<file path="config.mk">
export PLATFORM = asap7
export DESIGN_NAME = rx_symbol_slicer
export DESIGN_NICKNAME = d
export VERILOG_FILES = /design/src/rtl/rx_symbol_slicer.sv
export SDC_FILE = /design/constraint.sdc
export NUM_CORES = 1
export LEC_CHECK = 0
export ABC_AREA = 1
export BUFFER_PORTS_ARGS = -buffer_cell BUFx4_ASAP7_75t_R
export CAP_MARGIN = 20
export CORE_MARGIN = 1.2
export CORE_UTILIZATION = 46
export CORNER = TC
export DETAILED_ROUTE_END_ITERATION = 8
export GPL_ROUTABILITY_DRIVEN = 1
export PLACE_DENSITY = 0.66
export SYNTH_ARGS = -nofsm -noshare
export SYNTH_HDL_FRONTEND = slang
export SYNTH_SLANG_ARGS = --single-unit
</file>
<file path="constraint.sdc">
# times in ps, capacitances in fF
create_clock -name clk -period 2550 [get_ports clk]
set_clock_uncertainty 5 [all_clocks]
set_input_delay 255 -clock clk [delete_from_list [all_inputs] [get_ports clk]]
set_output_delay 255 -clock clk [all_outputs]
set_load 5 [all_outputs]
</file>
<file path="src/rtl/rx_symbol_slicer.sv">
// rx_symbol_slicer: symbol-rate PAM-4 slicer with adaptive reference level and windowed MSE
module rx_symbol_slicer #(
  parameter int LOG2_WIN = 10,
  parameter logic [17:0] REF_INIT = 18'd32768
) (
  input  logic        clk,
  input  logic        reset,
  input  logic        clk_en,
  input  logic        sym_en,
  input  logic [17:0] x_in,
  output logic [1:0]  sym_out,
  output logic        sym_valid,
  output logic [17:0] err,
  output logic [17:0] ref_level,
  output logic [17:0] mse,
  output logic        stats_valid
);
  localparam int AW = 18 + LOG2_WIN;
  localparam int QW = 36 + LOG2_WIN;
  logic signed [17:0] x_s;
  logic v0, v2;
  logic [17:0] a, a1, a2;
  logic neg, outer;
  logic [18:0] lvl_d, lvl_o, lvl;
  logic signed [19:0] lvl_s, e_w;
  logic signed [17:0] e_sat;
  logic signed [35:0] sq;
  logic [35:0] q;
  logic [AW-1:0] acc_a, sum_a;
  logic [QW-1:0] acc_q, sum_q;
  logic [LOG2_WIN-1:0] cnt;
  // magnitude, decision thresholds, saturated error, square and running sums
  always_comb begin
    neg   = x_s[17];
    a     = neg ? ((~|x_s[16:0]) ? 18'd131071 : 18'(-x_s)) : 18'(x_s);
    lvl_d = {1'b0, ref_level} >> 1;
    lvl_o = {1'b0, ref_level} + lvl_d;
    outer = a >= ref_level;
    lvl   = outer ? lvl_o : lvl_d;
    lvl_s = neg ? -$signed({1'b0, lvl}) : $signed({1'b0, lvl});
    e_w   = $signed({{2{x_s[17]}}, x_s}) - lvl_s;
    e_sat = (e_w > 20'sd131071) ? 18'sd131071 : (e_w < -20'sd131072) ? -18'sd131072 : e_w[17:0];
    sq    = 36'($signed(err)) * 36'($signed(err));
    sum_a = acc_a + AW'(a2);
    sum_q = acc_q + QW'(q);
  end
  // capture the matched-filter sample on a qualified symbol strobe
  always_ff @(posedge clk) begin
    if (reset) begin
      x_s <= '0;
      v0  <= 1'b0;
    end else begin
      v0 <= clk_en & sym_en;
      if (clk_en & sym_en) x_s <= x_in;
    end
  end
  // register decision and error; carry magnitude forward for averaging
  always_ff @(posedge clk) begin
    if (reset) begin
      sym_out   <= '0;
      err       <= '0;
      sym_valid <= 1'b0;
      a1        <= '0;
    end else begin
      sym_valid <= v0;
      if (v0) begin
        sym_out <= {~neg, outer ^ neg};
        err     <= e_sat;
        a1      <= a;
      end
    end
  end
  // square the registered error
  always_ff @(posedge clk) begin
    if (reset) begin
      q  <= '0;
      a2 <= '0;
      v2 <= 1'b0;
    end else begin
      v2 <= sym_valid;
      if (sym_valid) begin
        q  <= 36'(sq);
        a2 <= a1;
      end
    end
  end
  // accumulate over the window and publish reference level and MSE at its close
  always_ff @(posedge clk) begin
    if (reset) begin
      acc_a       <= '0;
      acc_q       <= '0;
      cnt         <= '0;
      ref_level   <= REF_INIT;
      mse         <= '0;
      stats_valid <= 1'b0;
    end else begin
      stats_valid <= v2 && (cnt == '1);
      if (v2) begin
        if (cnt == '1) begin
          ref_level <= 18'(sum_a >> LOG2_WIN);
          mse       <= 18'(sum_q >> (LOG2_WIN + 18));
          acc_a     <= '0;
          acc_q     <= '0;
          cnt       <= '0;
        end else begin
          acc_a <= sum_a;
          acc_q <= sum_q;
          cnt   <= cnt + LOG2_WIN'(1);
        end
      end
    end
  end
endmodule

</file>
<file path="asap7_excerpts/config.mk">
# From asap7/config.mk (excerpt)
# The design's config.mk overrides what is set with ?=.
export DONT_USE_CELLS          = *x1p*_ASAP7* *xp*_ASAP7*
export DONT_USE_CELLS          += SDF* ICG*
export IO_PLACER_H             ?= M4
export IO_PLACER_V             ?= M5
export PLACE_DENSITY ?= 0.60
export MIN_ROUTING_LAYER       ?= M2
export MIN_CLK_ROUTING_LAYER   ?= M4
export MAX_ROUTING_LAYER       ?= M7
</file>
<file path="asap7_excerpts/tech.lef">
# From asap7/lef/asap7_tech_1x_201209.lef (excerpt)
LAYER M1
  TYPE ROUTING ;
  DIRECTION VERTICAL ;
  PITCH 0.036 ;
  WIDTH 0.018 ;
END M1
LAYER M2
  TYPE ROUTING ;
  DIRECTION HORIZONTAL ;
  WIDTH 0.018 ;
  PITCH 0.045 0.036 ;
END M2
LAYER M3
  TYPE ROUTING ;
  DIRECTION VERTICAL ;
  PITCH 0.036 ;
  WIDTH 0.018 ;
END M3
LAYER M4
  TYPE ROUTING ;
  DIRECTION HORIZONTAL ;
  PITCH 0.048 ;
  WIDTH 0.024 ;
END M4
LAYER M5
  TYPE ROUTING ;
  DIRECTION VERTICAL ;
  PITCH 0.048 ;
  WIDTH 0.024 ;
END M5
LAYER M6
  TYPE ROUTING ;
  DIRECTION HORIZONTAL ;
  PITCH 0.064 ;
  WIDTH 0.032 ;
END M6
LAYER M7
  TYPE ROUTING ;
  DIRECTION VERTICAL ;
  PITCH 0.064 ;
  WIDTH 0.032 ;
  TYPE ROUTING ;
  DIRECTION VERTICAL ;
END M7
# From asap7/lef/asap7sc7p5t_28_R_1x_220121a.lef (excerpt)
SITE asap7sc7p5t
  CLASS CORE ;
  SIZE 0.054 BY 0.270 ;
END asap7sc7p5t
</file>
<file path="asap7_excerpts/setRC.tcl">
# From asap7/setRC.tcl (excerpt)
# Resistance in kohm and capacitance in fF, per um of wire. Final timing uses extracted values instead.
set_layer_rc -layer M2 -resistance 4.62311E-02 -capacitance 1.84542E-01
set_layer_rc -layer M3 -resistance 3.63251E-02 -capacitance 1.53955E-01
set_layer_rc -layer M4 -resistance 2.03083E-02 -capacitance 1.89434E-01
set_layer_rc -layer M5 -resistance 1.93005E-02 -capacitance 1.71593E-01
set_layer_rc -layer M6 -resistance 1.18619E-02 -capacitance 1.76146E-01
set_layer_rc -layer M7 -resistance 1.25311E-02 -capacitance 1.47030E-01
set_wire_rc -signal -resistance 3.23151E-02 -capacitance 1.73323E-01
set_wire_rc -clock -resistance 5.13971E-02 -capacitance 1.44549E-01
</file>
<file path="asap7_excerpts/cells.lib">
/* Parts of the Liberty data used for synthesis and timing (excerpt, values as in the source).
   Cells: for some kinds of gate, the type with the most instances after synthesis (run 1). Some
   cells of the worst setup path after synthesis (run 1) are included. Delay tables are given for
   some arcs of that path. Of an arc's conditions, only those that set its delay on the path are
   kept. Further tables are examples, with their first few index points only. All files have the
   units and conditions of the first. Everything else is left out. */
/* asap7/lib/NLDM/asap7sc7p5t_INVBUF_RVT_TT_nldm_220122.lib.gz */
library (asap7sc7p5t_INVBUF_RVT_TT_nldm_211120) {
  delay_model : table_lookup;
  capacitive_load_unit (1,ff);
  leakage_power_unit : "1pW";
  time_unit : "1ps";
  voltage_unit : "1V";
  nom_temperature : 25;
  nom_voltage : 0.7;
  operating_conditions (PVT_0P7V_25C) {
    process : 1;
    temperature : 25;
    voltage : 0.7;
  }
  cell (INVx1_ASAP7_75t_R) {
    area : 0.04374;
    leakage_power () {
      value : 51.1588;
    }
    pin (Y) {
      direction : output;
      function : "!A";
    }
    pin (A) {
      direction : input;
      capacitance : 0.619928;
    }
  }
}
/* asap7/lib/NLDM/asap7sc7p5t_SEQ_RVT_TT_nldm_220123.lib */
library (asap7sc7p5t_SEQ_RVT_TT_nldm_220123) {
  power_lut_template (passive_power_template_7x1) {
    variable_1 : input_transition_time;
  }
  cell (DFFHQNx1_ASAP7_75t_R) {
    area : 0.2916;
    leakage_power () {
      value : 229.737;
    }
    pin (QN) {
      direction : output;
      function : "IQN";
    }
    pin (CLK) {
      direction : input;
      capacitance : 0.474736;
      internal_power () {
        when : "(!D * !QN)";
        fall_power (passive_power_template_7x1) {
          index_1 ("5, 10");
          values ( \
            "0.573837, 0.570405" \
          );
        }
      }
    }
    pin (D) {
      direction : input;
      capacitance : 0.558822;
    }
    ff (IQN,IQNN) {
      clocked_on : "CLK";
      next_state : "!D";
    }
  }
}
/* asap7/lib/NLDM/asap7sc7p5t_SIMPLE_RVT_TT_nldm_211120.lib.gz */
library (asap7sc7p5t_SIMPLE_RVT_TT_nldm_211120) {
  lu_table_template (delay_template_7x7_x1) {
    variable_1 : input_net_transition;
    variable_2 : total_output_net_capacitance;
  }
  power_lut_template (power_template_7x7_x1) {
    variable_1 : input_transition_time;
    variable_2 : total_output_net_capacitance;
  }
  cell (NAND2x1_ASAP7_75t_R) {
    area : 0.08748;
    leakage_power () {
      value : 91.2355;
    }
    pin (Y) {
      direction : output;
      function : "(!A) + (!B)";
    }
    pin (A) {
      direction : input;
      capacitance : 0.990183;
    }
    pin (B) {
      direction : input;
      capacitance : 0.990331;
    }
  }
  cell (NAND3x1_ASAP7_75t_R) {
    area : 0.16038;
    pin (Y) {
      direction : output;
      function : "(!A) + (!B) + (!C)";
      timing () {
        related_pin : "A";
        timing_sense : negative_unate;
        timing_type : combinational;
        cell_rise (delay_template_7x7_x1) {
          index_1 ("5, 10, 20, 40, 80, 160, 320");
          index_2 ("0.72, 1.44, 2.88, 5.76, 11.52, 23.04, 46.08");
          values ( \
            "9.71966, 12.912, 18.8652, 30.5001, 53.3119, 98.8595, 189.72", \
            "11.3583, 14.5689, 20.5383, 32.164, 55.0743, 100.603, 191.537", \
            "14.7133, 18.0417, 23.9237, 35.6687, 58.6012, 104.261, 195.142", \
            "19.5648, 24.0707, 31.2752, 42.906, 65.9822, 111.641, 202.353", \
            "26.5567, 32.7135, 42.4809, 57.1738, 81.1488, 126.105, 217.32", \
            "37.1159, 45.3909, 58.5854, 78.8915, 109.682, 156.915, 247.111", \
            "53.4561, 64.2984, 82.1594, 109.106, 151.982, 214.241, 308.337" \
          );
        }
      }
    }
    pin (A) {
      direction : input;
      capacitance : 1.29358;
    }
    pin (B) {
      direction : input;
      capacitance : 1.26033;
    }
    pin (C) {
      direction : input;
      capacitance : 1.208;
    }
  }
  cell (NOR2x1_ASAP7_75t_R) {
    area : 0.08748;
    leakage_power () {
      value : 82.0628;
    }
    pin (Y) {
      direction : output;
      function : "(!A * !B)";
    }
    pin (A) {
      direction : input;
      capacitance : 1.00136;
    }
    pin (B) {
      direction : input;
      capacitance : 1.01718;
    }
  }
  cell (XOR2x2_ASAP7_75t_R) {
    area : 0.16038;
    leakage_power () {
      value : 239.295;
    }
    pin (Y) {
      direction : output;
      function : "(A * !B) + (!A * B)";
      timing () {
        related_pin : "A";
        timing_sense : negative_unate;
        timing_type : combinational;
        when : "B";
        cell_fall (delay_template_7x7_x1) {
          index_1 ("5, 10, 20, 40, 80, 160, 320");
          index_2 ("1.44, 2.88, 5.76, 11.52, 23.04, 46.08, 92.16");
          values ( \
            "26.1553, 29.153, 34.3167, 43.9281, 62.7325, 100.219, 175.064", \
            "27.7236, 30.7287, 35.8752, 45.5044, 64.2948, 101.799, 176.63", \
            "30.4971, 33.4898, 38.6542, 48.2686, 67.0888, 104.566, 179.404", \
            "34.4458, 37.431, 42.6306, 52.1919, 70.9818, 108.44, 183.289", \
            "39.7311, 42.7322, 47.9061, 57.4874, 76.2791, 113.782, 188.595", \
            "46.8109, 49.8376, 55.0485, 64.6569, 83.4412, 120.873, 195.69", \
            "55.2489, 58.3212, 63.5779, 73.2471, 92.0881, 129.528, 204.379" \
          );
        }
      }
      internal_power () {
        related_pin : "B";
        when : "!A";
        rise_power (power_template_7x7_x1) {
          index_1 ("5, 10");
          index_2 ("1.44, 2.88, 5.76");
          values ( \
            "0.198059, 0.204253, 0.212171", \
            "0.195256, 0.201792, 0.20982" \
          );
        }
      }
    }
    pin (A) {
      direction : input;
      capacitance : 0.920837;
    }
    pin (B) {
      direction : input;
      capacitance : 0.972031;
    }
  }
}
</file>
# --- The excerpt's cells in the synthesized netlist (run 1) ---
synth_cell_usage:
  columns: ["cell_type", "count", "total_area_um2"]
  rows:
  - ["INVx1", 588, 25.719]
  - ["NOR2x1", 382, 33.417]
  - ["XOR2x2", 339, 54.369]
  - ["NAND2x1", 233, 20.383]
  - ["DFFHQNx1", 231, 67.360]
  - ["NAND3x1", 32, 5.132]
  - ["types not in the excerpt (38)", 1508, 179.713]
  - ["all cells", 3313, 386.093]

# --- Slew, load and delay along the worst setup path after synthesis (run 1) ---
# OpenSTA, ideal clock, no wires.
synth_launch:
  kind: "reg2reg"
  launch_clk_at_ps: 0.0
synth_path_arcs:
  columns: ["cell_type", "pins", "edge_in_out", "input_transition_ps", "output_load_fF", "arc_delay_ps", "t_out_ps"]
  rows:
  - ["DFFHQNx1", "CLK->QN", "rise->rise", 0.0, 0.53, 43.9, 43.9]
  - ["BUFx2", "A->Y", "rise->rise", 16.1, 6.08, 31.0, 74.9]
  - ["BUFx2", "A->Y", "rise->rise", 30.3, 9.85, 42.6, 117.5]
  - ["NOR2x1", "B->Y", "rise->fall", 46.7, 2.95, 28.0, 145.4]
  - ["FAx1", "B->SN", "fall->fall", 31.1, 2.59, 79.9, 225.3]
  - ["INVx1", "A->Y", "fall->rise", 59.8, 2.00, 27.9, 253.2]
  - ["FAx1", "B->SN", "rise->fall", 32.4, 1.58, 61.5, 314.7]
  - ["XOR2x2", "B->Y", "fall->rise", 41.2, 1.86, 45.0, 359.7]
  - ["XOR2x2", "A->Y", "rise->fall", 15.3, 1.45, 29.2, 388.9]
  - ["XOR2x2", "A->Y", "fall->rise", 12.0, 1.49, 34.6, 423.5]
  - ["FAx1", "CI->SN", "rise->rise", 12.9, 2.57, 69.7, 493.2]
  - ["INVx1", "A->Y", "rise->fall", 81.8, 2.00, 27.6, 520.8]
  - ["[9 not listed]", null, null, null, null, null, null]
  - ["AO21x1", "A1->Y", "fall->fall", 31.6, 1.47, 30.8, 714.0]
  - ["AO21x1", "A1->Y", "fall->fall", 15.1, 1.47, 26.0, 740.0]
  - ["AO21x1", "A1->Y", "fall->fall", 14.7, 1.47, 25.8, 765.8]
  - ["AO21x1", "A1->Y", "fall->fall", 14.7, 1.47, 25.8, 791.7]
  - ["AO21x1", "A1->Y", "fall->fall", 14.7, 1.47, 25.8, 817.5]
  - ["AO21x1", "A1->Y", "fall->fall", 14.7, 2.76, 30.6, 848.1]
  - ["NAND3x1", "A->Y", "fall->rise", 22.9, 1.49, 19.1, 867.2]
  - ["AOI21x1", "A2->Y", "rise->fall", 25.9, 1.97, 16.0, 883.3]
  - ["OAI21x1", "A2->Y", "fall->rise", 22.9, 1.07, 16.2, 899.5]
  - ["AOI22x1", "A1->Y", "rise->fall", 19.2, 1.48, 13.4, 912.8]
  - ["OR2x2", "B->Y", "fall->fall", 36.3, 0.96, 31.0, 943.8]
  - ["AOI21x1", "A2->Y", "fall->rise", 10.3, 0.56, 11.1, 954.9]
synth_path_end:
  arrival_ps: 954.9
  required_time_ps: 2524.4
  slack_ps: 1569.5

==> impl_results.md, run 1 <==
- Run status: finished, final reports clean
- Total power divided by cell area: 965 mW/mm2
- Most common cell in the netlist: INVx1_ASAP7_75t_R
- Critical setup path kind: register to register
- Quantity of gates resized following cts: 0
- Worst-case clock buffer depth: 3
- Count of unique library cells instantiated by Yosys: 44
- Source of the worst hold timing path: cnt[6]
- Ratio of routed vias to standard cells: 7.29
- Routed wire length: 7.88 mm
- Dominant register cell in the synthesized netlist: DFFHQNx1_ASAP7_75t_R
- Synthesis-to-finish area growth: 3.07%
- Total count of hold-check failures in the final report: 0
- Final Setup Violations: 0
- M2 Routed Length: 3.38 mm
- HP Class: register to register
- CTS root buf: BUFx8_ASAP7_75t_R
- Overall die width: 31.4 um
- Overall die area: 984 um2
- Final Max Slew Viols: 0
- Largest stage delay on the critical path: 102 ps
- Number of buffers created by CTS: 16
- Standard-cell rows: 106
- Worst endpoint data arrival time: 1224 ps
- Cell count after synthesis: 3313
- Avg Inst Size Synth: 0.117 um2
- Count of buffers from port buffering: 79
- Yosys top cell by area: DFFHQNx1_ASAP7_75t_R
- Topmost layer with routed signal wires: M5
- Height of the die: 31.4 um
- Post-Syn Area: 386 um2
- Top-Level Pins: 80
- ANT nets after route: 0
- Setup WS pre-CTS: 1389 ps
- Largest net degree at the start of global routing: 92
- Category of the worst setup path capture point: register
- Via count of the first global-routing pass: 23100
- Slew headroom: 20.3%
- Detail Placement HPWL: 6.17 mm
- Transition time of the tightest slew-check pin: 255 ps
- First-pass GRT wire length: 12.3 mm
- Area share of the largest cell type after synthesis: 17.4%
- Top Family by Delay on Critical Path: compound AO/OA/AOI/OAI gates
- Number of nets at the end of the flow: 3499
- Post-cts hold buffer count: 0
- Wire length on M4: 727 um
- H-tree depth reported by CTS: 1
- Sinks on the clock net: 231
- Sum of buffers and inverters on the critical path: 6
- Clock Pin Slew Worst Setup and Hold Paths: 16 ps
- FF+latch count, synth: 231
- Tot Pwr: 384 uW
- Placed Cells: 3526
- Residual DRC: 0
- Ranking of synthesized cells by area: DFFHQNx1_ASAP7_75t_R 17%, XOR2x2_ASAP7_75t_R 14%, FAx1_ASAP7_75t_R 11%
- Clock insertion delay at the later pin of the skew report: 87 ps
- Antenna fix cells: 0
- Count of routing violations after the opening detailed-route iteration: 707
- Via total after detailed routing: 25900
- VDD IR-drop max: 0.000540 V
- Maximum operating frequency: 863 MHz
- Fin crit share: 45.4%
- Core Region: 827 um2
- M3 Wirelength: 3.66 mm
- Maximum net fanout on the critical path: 15
- Non-Filler Instances: 3551
- Number of buffers inserted by post-CTS setup repair: 0
- Standby leakage power: 0.382 uW
- Last weighted congestion value of the routability-driven placer: 0.592
- Most frequent cells after synthesis: 588 x INVx1_ASAP7_75t_R, 382 x NOR2x1_ASAP7_75t_R, 339 x XOR2x2_ASAP7_75t_R, 233 x NAND2x1_ASAP7_75t_R, 231 x DFFHQNx1_ASAP7_75t_R
- Highest-delay cell along the critical path: DFFHQNx1_ASAP7_75t_R
- Fin crit period: 1158 ps
- Worst setup path start: err[4]
- Routed len/inst: 2.22 um
- Fraction of the yosys area taken by sequential cells: 17.4%
- Final Worst Setup Slack: 1392 ps
- Setup repair after global routing missed its margin: false
- Clock tree from TritonCTS: done
- Smallest hold slack: 49.0 ps
- Worst R2R Start: err[4]
- Final-layout setup total negative slack: 0 ps
- Net count after synthesis: 3534
- Proportion of synthesized flip-flops having asynchronous set or reset: 0%
- Share of post-route cells with drive strength above 1: 29.5%
- Max-Cap Viols: 0
- Crit path top cell by count: AO21x1_ASAP7_75t_R
- Overall routing resource usage: 9.48%
- Setup crit start kind: register
- Starting Density: 46.7%
- Detailed-router iteration count before antenna repair: 4
- Synth Warn #: 1
- Sum of overflow across all layers after global routing: 0
- Required time at the endpoint of the critical path: 2615 ps
==> worst paths after layout <==
check                end  slack (ps)  cells after the start
setup / recovery   q[34]        1392                     33
hold / removal    cnt[6]          49                      1
setup reg to reg   q[34]        1392                     33
hold reg to reg   cnt[6]          49                      1
==> layer usage <==
layer	up-vias	GRT usage, %
M1	9916	-
M2	14500	24.9
M3	1339	18.4
M4	106	1.74
M5	0	0.867
M6	0	0
M7	-	0
==> stage by stage <==
step | utilization (%) | cell area [um2]
floorplan | - | 386
global placement | 47.4 | 392
detailed placement | 47.4 | 392
CTS | 48.1 | 398
global route | 48.1 | 398
finish | 48.1 | 398
==> power breakdown <==
part / internal (uW) / switching, uW
sequential: 111 / 5.37
clock: 45.5 / 41.0
combinational: 73.4 / 107
==> cell type report <==
class	count	area (um2)
fillers	4410	429
clock buffers	21	5.44
inverters	601	26.6
repair buffers	100	9.90
well taps	266	7.76
clock inverters	4	0.671
multi-input cells	2328	280
flip-flops and latches	231	67.4
==> state kept, by name, indices dropped and copies added, names as in the netlist <==
signal	count
ref_level	18
v0	1
a1	17
err	18
sym_out	2
acc_q	46
stats_valid	1
acc_a	28
v2	1
x_s	18
sym_valid	1
q	35
mse	18
cnt	10
a2	17
==> cell usage in the layout, fill, tap and decap left out, types with 2 or more instances in the layout <==
cell type,count
NOR3x2_ASAP7_75t_R,4
AO21x1_ASAP7_75t_R,187
NOR2x2_ASAP7_75t_R,8
XNOR2x2_ASAP7_75t_R,60
NOR2x1_ASAP7_75t_R,382
INVx5_ASAP7_75t_R,2
NAND3x2_ASAP7_75t_R,4
AO22x1_ASAP7_75t_R,49
BUFx2_ASAP7_75t_R,3
OAI22x1_ASAP7_75t_R,7
DFFHQNx1_ASAP7_75t_R,230
OR2x2_ASAP7_75t_R,15
INVx1_ASAP7_75t_R,586
AO221x1_ASAP7_75t_R,12
NAND2x1_ASAP7_75t_R,233
NOR3x1_ASAP7_75t_R,12
NAND2x2_ASAP7_75t_R,14
INVx4_ASAP7_75t_R,3
BUFx3_ASAP7_75t_R,21
AND5x1_ASAP7_75t_R,2
AOI22x1_ASAP7_75t_R,9
OR3x1_ASAP7_75t_R,24
XOR2x2_ASAP7_75t_R,339
MAJx2_ASAP7_75t_R,26
BUFx8_ASAP7_75t_R,3
AO32x1_ASAP7_75t_R,55
BUFx16f_ASAP7_75t_R,14
OA211x2_ASAP7_75t_R,65
INVx2_ASAP7_75t_R,11
OAI21x1_ASAP7_75t_R,109
AOI21x1_ASAP7_75t_R,132
AND4x1_ASAP7_75t_R,4
FAx1_ASAP7_75t_R,199
OA22x2_ASAP7_75t_R,3
BUFx4_ASAP7_75t_R,79
AND2x2_ASAP7_75t_R,165
AOI221x1_ASAP7_75t_R,2
NAND3x1_ASAP7_75t_R,32
OA21x2_ASAP7_75t_R,124
AND3x1_ASAP7_75t_R,46
==> cell families (layout without fill, tap and decap cells) <==
group                      count (synthesis)  count (layout)  share of synthesized area, %
and+or+nand+nor                          946             946                          23.1
AOI/OAI and AO/OA                        757             757                          21.5
buffers and inverters                    754             726                          9.98
xor gates and xnor gates                 400             400                          16.6
DFF                                      231             231                          17.4
adders and majority gates                225             225                          11.4
Note: power is estimated with default switching activity, not from simulation.
==> inputs of run 2 (changes only) <==
Settings changed: ABC_AREA 1 to 0, PLACE_DENSITY 0.66 to 0.68.
Clock period 2550 ps to 970 ps, I/O delays scaled along.
==> run 2 against run 1 <==
  * The run now ends with setup timing unresolved
  * Hold slack worse by 7.4 ps
  * Largest cell class unchanged
  * First-iteration DRC count down 3.7%
  * Worst setup slack worse by 1500 ps
  * Area after synthesis down 1.1%
  * Total power up 110%
  * Fmax up 3.9%
  * Cell area up 6.4%
  * Final cell count up 4.0%
  * Combinational power up 45%
  * Sequential share of layout area down 1.0 points
  * Register-to-register slack worse by 1500 ps
==> impl_results.md, run 2 <==
- Synth Warn #: 1
- Detailed-router iteration count before antenna repair: 4
- Synthesis-to-finish area growth: 10.9%
- Maximum net fanout on the critical path: 4
- Setup crit start kind: register
- Final Worst Setup Slack: -145 ps
- Standard-cell rows: 106
- Transition time of the tightest slew-check pin: 226 ps
- Smallest hold slack: 41.5 ps
- Number of buffers created by CTS: 16
- Sinks on the clock net: 231
- Largest stage delay on the critical path: 71 ps
- Total count of hold-check failures in the final report: 0
- Overall die width: 31.2 um
- Routed len/inst: 2.13 um
- Share of post-route cells with drive strength above 1: 45.8%
- Clock insertion delay at the later pin of the skew report: 90 ps
- FF+latch count, synth: 231
- Area share of the largest cell type after synthesis: 17.6%
- Largest net degree at the start of global routing: 131
- Ranking of synthesized cells by area: DFFHQNx1_ASAP7_75t_R 18%, XNOR2x2_ASAP7_75t_R 12%, FAx1_ASAP7_75t_R 11%
- Most common cell in the netlist: INVx1_ASAP7_75t_R
- Max-Cap Viols: 0
- Maximum operating frequency: 897 MHz
- Clock Pin Slew Worst Setup and Hold Paths: 17 ps
- Worst endpoint data arrival time: 1185 ps
- Starting Density: 46.4%
- Slew headroom: 29.2%
- Setup WS pre-CTS: -160 ps
- Commonest cells after routing, fill and taps aside: 461 x INVx1_ASAP7_75t_R, 330 x BUFx3_ASAP7_75t_R, 295 x XNOR2x2_ASAP7_75t_R
- Overall die area: 974 um2
- Count of buffers from port buffering: 79
- Avg Inst Size Synth: 0.121 um2
- Non-Filler Cell Area, Final: 423 um2
- Clock tree from TritonCTS: done
- Total power divided by cell area: 1920 mW/mm2
- VDD IR-drop max: 0.00119 V
- Biggest register: acc_q
- Utilization of the core after routing: 51.5%
- Highest-delay cell along the critical path: FAx1_ASAP7_75t_R
- Sum of overflow across all layers after global routing: 0
- Final Max Slew Viols: 0
- H-tree depth reported by CTS: 1
- Fraction of the yosys area taken by sequential cells: 17.6%
- Net count after synthesis: 3377
- Height of the die: 31.2 um
- HP Class: input port to register
- CTS root buf: BUFx8_ASAP7_75t_R
- Worst-case clock buffer depth: 3
- Detail Placement HPWL: 6.15 mm
- Last weighted congestion value of the routability-driven placer: 0.597
- First-pass GRT wire length: 12.3 mm
- Ratio of routed vias to standard cells: 7.35
- Number of nets at the end of the flow: 3637
- Top-Level Pins: 80
- Yosys top cell by area: DFFHQNx1_ASAP7_75t_R
- Setup repair after global routing missed its margin: true
- Via count of the first global-routing pass: 23900
- Post-Syn Area: 382 um2
- Biggest regs: acc_q: 46 flops, q: 35 flops, acc_a: 28 flops
- Antenna fix cells: 0
- Fin crit share: 115%
- Cell count after synthesis: 3156
- Overall routing resource usage: 9.63%
- Required time at the endpoint of the critical path: 1040 ps
- Residual DRC: 0
- Core Region: 822 um2
- Violated checks: setup timing
- Fin crit period: 1115 ps
- Most frequent cells after synthesis: 462 x INVx1_ASAP7_75t_R, 295 x XNOR2x2_ASAP7_75t_R, 231 x DFFHQNx1_ASAP7_75t_R, 223 x NOR2x1_ASAP7_75t_R, 208 x NAND2x1_ASAP7_75t_R
- Critical setup path kind: register to register
- Max FFs per register: 46
- Routed wire length: 7.87 mm
- Dominant register cell in the synthesized netlist: DFFHQNx1_ASAP7_75t_R
- ANT nets after route: 0
- Category of the worst setup path capture point: register
- Standby leakage power: 0.472 uW
- Run status: finished, violations left
- Proportion of synthesized flip-flops having asynchronous set or reset: 0%
- Leading cell type in the layout, fill and taps excluded: INVx1_ASAP7_75t_R
- Via total after detailed routing: 27100
- Count of routing violations after the opening detailed-route iteration: 681
- Final Setup Violations: 6
- Count of unique library cells instantiated by Yosys: 49
- Total placed instance area: 414 um2
run 2: logic make-up after synthesis:
logic type | Yosys count | share of synthesized area, %
compound gates | 573 | 17.7
xor+xnor | 423 | 17.8
fa+ha+maj | 357 | 16.1
buf+inv | 654 | 9.11
flops | 231 | 17.6
simple gates | 918 | 21.7
run 2: layer usage:
metal / vias to the layer above / routed length, um / GRT usage [%]
M1: 10300 / - / -
M2: 15300 / 3260 / 25.2
M3: 1354 / 3810 / 19.2
M4: 83 / 680 / 1.41
M5: 6 / 103 / 0.875
M6: 0 / 4 / 0
M7: - / 0 / 0
run 2: timing repair:
action | in CTS | in global routing
gates cloned | 0 | 0
setup endpoints to repair | 8 | 9
hold buffers | 0 | 0
setup buffers | 8 | 12
pin swaps | 16 | 20
resized for setup | 2 | 10
run 2: final timing paths:
check,cells after the start,slack [ps],to,startpoint
worst min-delay path,2,42,x_s[2],x_in[2]
worst max-delay path,32,-145,q[34],err[4]
worst min register to register,1,47,cnt[9],cnt[9]
worst max register to register,32,-145,q[34],err[4]
run 2: area by class of cell:
type | count | area (um2)
Multi-Input combinational cell | 2271 | 280
Fill cell | 4249 | 399
Sequential cell | 231 | 67.4
Clock buffer | 20 | 5.77
Timing Repair Buffer | 434 | 40.5
Tap cell | 266 | 7.76
Clock inverter | 8 | 1.53
Inverter | 462 | 20.2
run 2: report_power, final:
group          internal [uW]  switching [uW]
Sequential               291            9.34
Clock                    132             118
Combinational            126             135
Total                    549             263
run 2: stage by stage:
stage               TNS, ps  power, uW  instances
CTS                    -538        814       3681
detailed placement     -655        570       3645
global route           -807        835       3692
floorplan              -676        526       3156
finish                 -531        813       3692
global placement       -655        569       3645
run 2: critical path: cells and delay by family (launching register included):
family / cells / cell delay (ps)
AO/OA/AOI/OAI: 12 / 355
XOR/XNOR: 4 / 147
adder cells (fa/ha/maj): 4 / 190
buffers and inverters: 1 / 23
flip-flops: 1 / 71
AND/OR/NAND/NOR: 11 / 307
==> inputs of run 3 (changes only) <==
--- a/constraint.sdc
+++ b/constraint.sdc
@@ -5,2 +5,2 @@
 set_output_delay 97 -clock clk [all_outputs]
-set_load 5 [all_outputs]
+set_load 10 [all_outputs]
==> run 3 against run 2 <==
  * The run still ends with setup timing unresolved
  * Routed wire length is 0.60% lower
  * Sequential power hardly changed
  * Count of clock-buffer cells in the layout stayed put
  * Register-to-register slack better by 11 ps
  * Worst setup slack better by 11 ps
  * Total power is 0.16% higher
  * Fmax is 0.98% higher
  * Non-clock buffer count is 1 higher
  * Via count hardly changed
  * Global-route usage hardly changed
  * Critical path type unchanged
  * Largest power group unchanged
==> impl_results.md, run 3 (same netlist as run 2, synthesis figures left out) <==
- Worst endpoint data arrival time: 1171 ps
- Leading cell type in the layout, fill and taps excluded: INVx1_ASAP7_75t_R
- First-pass GRT wire length: 12.4 mm
- Relative contribution of sequential cells to total power: 36.9%
- Biggest regs: acc_q: 46 flops, q: 35 flops, acc_a: 28 flops
- Violated checks: setup timing
- Sinks on the clock net: 231
- Overall die area: 974 um2
- Post-cts hold buffer count: 0
- Routed wire length: 7.82 mm
- Final Worst Setup Slack: -134 ps
- Count of routing violations after the opening detailed-route iteration: 666
- Non-Filler Cell Area, Final: 424 um2
- Via total after detailed routing: 27100
- Biggest register: acc_q
- Max-Cap Viols: 0
- Critical setup path kind: register to register
- Maximum net fanout on the critical path: 3
- Standard-cell rows: 106
- Category of the worst setup path capture point: register
- Fin crit share: 114%
- Clock Power Share: 30.6%
- HP Class: input port to register
- Standby leakage power: 0.474 uW
- Top-Level Pins: 80
- ANT nets after route: 0
- Fraction of power consumed by combinational cells: 32.5%
- Total count of hold-check failures in the final report: 0
- Commonest cells after routing, fill and taps aside: 461 x INVx1_ASAP7_75t_R, 325 x BUFx3_ASAP7_75t_R, 295 x XNOR2x2_ASAP7_75t_R
- Clock Pin Slew Worst Setup and Hold Paths: 16 ps
- Routed len/inst: 2.12 um
- Ratio of routed vias to standard cells: 7.34
- Highest-delay cell along the critical path: FAx1_ASAP7_75t_R
- Worst-case clock buffer depth: 3
- Largest net degree at the start of global routing: 88
- Sum of overflow across all layers after global routing: 0
- Slew headroom: 15.6%
- Count of buffers from port buffering: 79
- VDD IR-drop max: 0.00118 V
- Height of the die: 31.2 um
- Last weighted congestion value of the routability-driven placer: 0.588
- Via count of the first global-routing pass: 24200
- Final Setup Violations: 7
- Overall die width: 31.2 um
- Placed Cells: 3638
- Required time at the endpoint of the critical path: 1037 ps
- Starting Density: 46.4%
- Switching share of power: 32.3%
- H-tree depth reported by CTS: 1
- Total placed instance area: 413 um2
- Final Max Slew Viols: 0
- Clock insertion delay at the later pin of the skew report: 89 ps
- Setup WS pre-CTS: -169 ps
- Smallest hold slack: 42.6 ps
- Antenna fix cells: 0
- R2r setup slk: -134 ps
- Detailed-router iteration count before antenna repair: 4
- Synthesis-to-finish area growth: 11.1%
- Number of nets at the end of the flow: 3638
- Clock tree from TritonCTS: done
- Number of buffers created by CTS: 16
- Net switching component of the power: 263 uW
- Maximum operating frequency: 906 MHz
- Transition time of the tightest slew-check pin: 270 ps
- Fin crit period: 1104 ps
- Residual DRC: 0
- Max FFs per register: 46
- Setup repair after global routing missed its margin: true
- Share of post-route cells with drive strength above 1: 45.8%
- Setup crit start kind: register
- CTS root buf: BUFx8_ASAP7_75t_R
- Detail Placement HPWL: 6.19 mm
- Overall routing resource usage: 9.58%
- Non-Filler Instances: 3693
- Run status: finished, violations left
- Crit path top cell by count: XNOR2x2_ASAP7_75t_R
- Core Region: 822 um2
- Int Power: 550 uW
- Total power divided by cell area: 1920 mW/mm2
- Largest stage delay on the critical path: 63 ps
run 3: stage by stage:
step	total power [uW]	TNS (ps)	util [%]
after floorplan	528	-676	-
after global placement	570	-694	50.3
after detailed placement	571	-741	50.3
after CTS	816	-512	51.5
after global routing	837	-786	51.6
final	814	-520	51.6
run 3: routing by layer:
metal / routed length (um) / part of all wire [%] / up-vias / global-route usage (%)
M6: 0 / 0 / 0 / 0
M2: 3240 / 41 / 15400 / 24.6
M5: 121 / 1.5 / 0 / 1.03
M3: 3790 / 48 / 1331 / 19.2
M4: 667 / 8.5 / 94 / 1.61
M1: - / - / 10300 / -
M7: 0 / 0 / - / 0
run 3: repair_timing:
item / CTS / global route
resized for setup: 17 / 4
cloned: 1 / 0
setup buffers: 15 / 11
endpoints found under the setup margin: 9 / 9
pin swaps: 49 / 17
run 3: worst paths after layout:
path / startpoint / end / cells past startpoint
setup / recovery: err[3] / q[34] / 34
hold / removal: x_in[17] / x_s[17] / 2
setup reg to reg: err[3] / q[34] / 34
hold reg to reg: cnt[9] / cnt[9] / 1
run 3: area by class of cell:
| class | count | area (um2) |
|---|---|---|
| inverters | 462 | 20.2 |
| multi-input cells | 2271 | 280 |
| clock buffers | 20 | 5.77 |
| well taps | 266 | 7.76 |
| fillers | 4275 | 398 |
| clock inverters | 8 | 1.79 |
| repair buffers | 435 | 41.1 |
| flip-flops and latches | 231 | 67.4 |
run 3: critical path, delay by kind of cell (launching register included):
family	cells	cell delay [ps]
xor+xnor	5	185
fa+ha+maj	4	151
flops	1	58
simple gates	10	271
buf+inv	2	44
compound gates	13	371
run 3: power by group through the flow:
stage	Combinational, uW	Clock, uW	Sequential [uW]
after global routing	276	261	300
after global placement	260	0	310
after floorplan	222	0	306
final	265	249	300
after CTS	264	252	301
after detailed placement	261	0	310
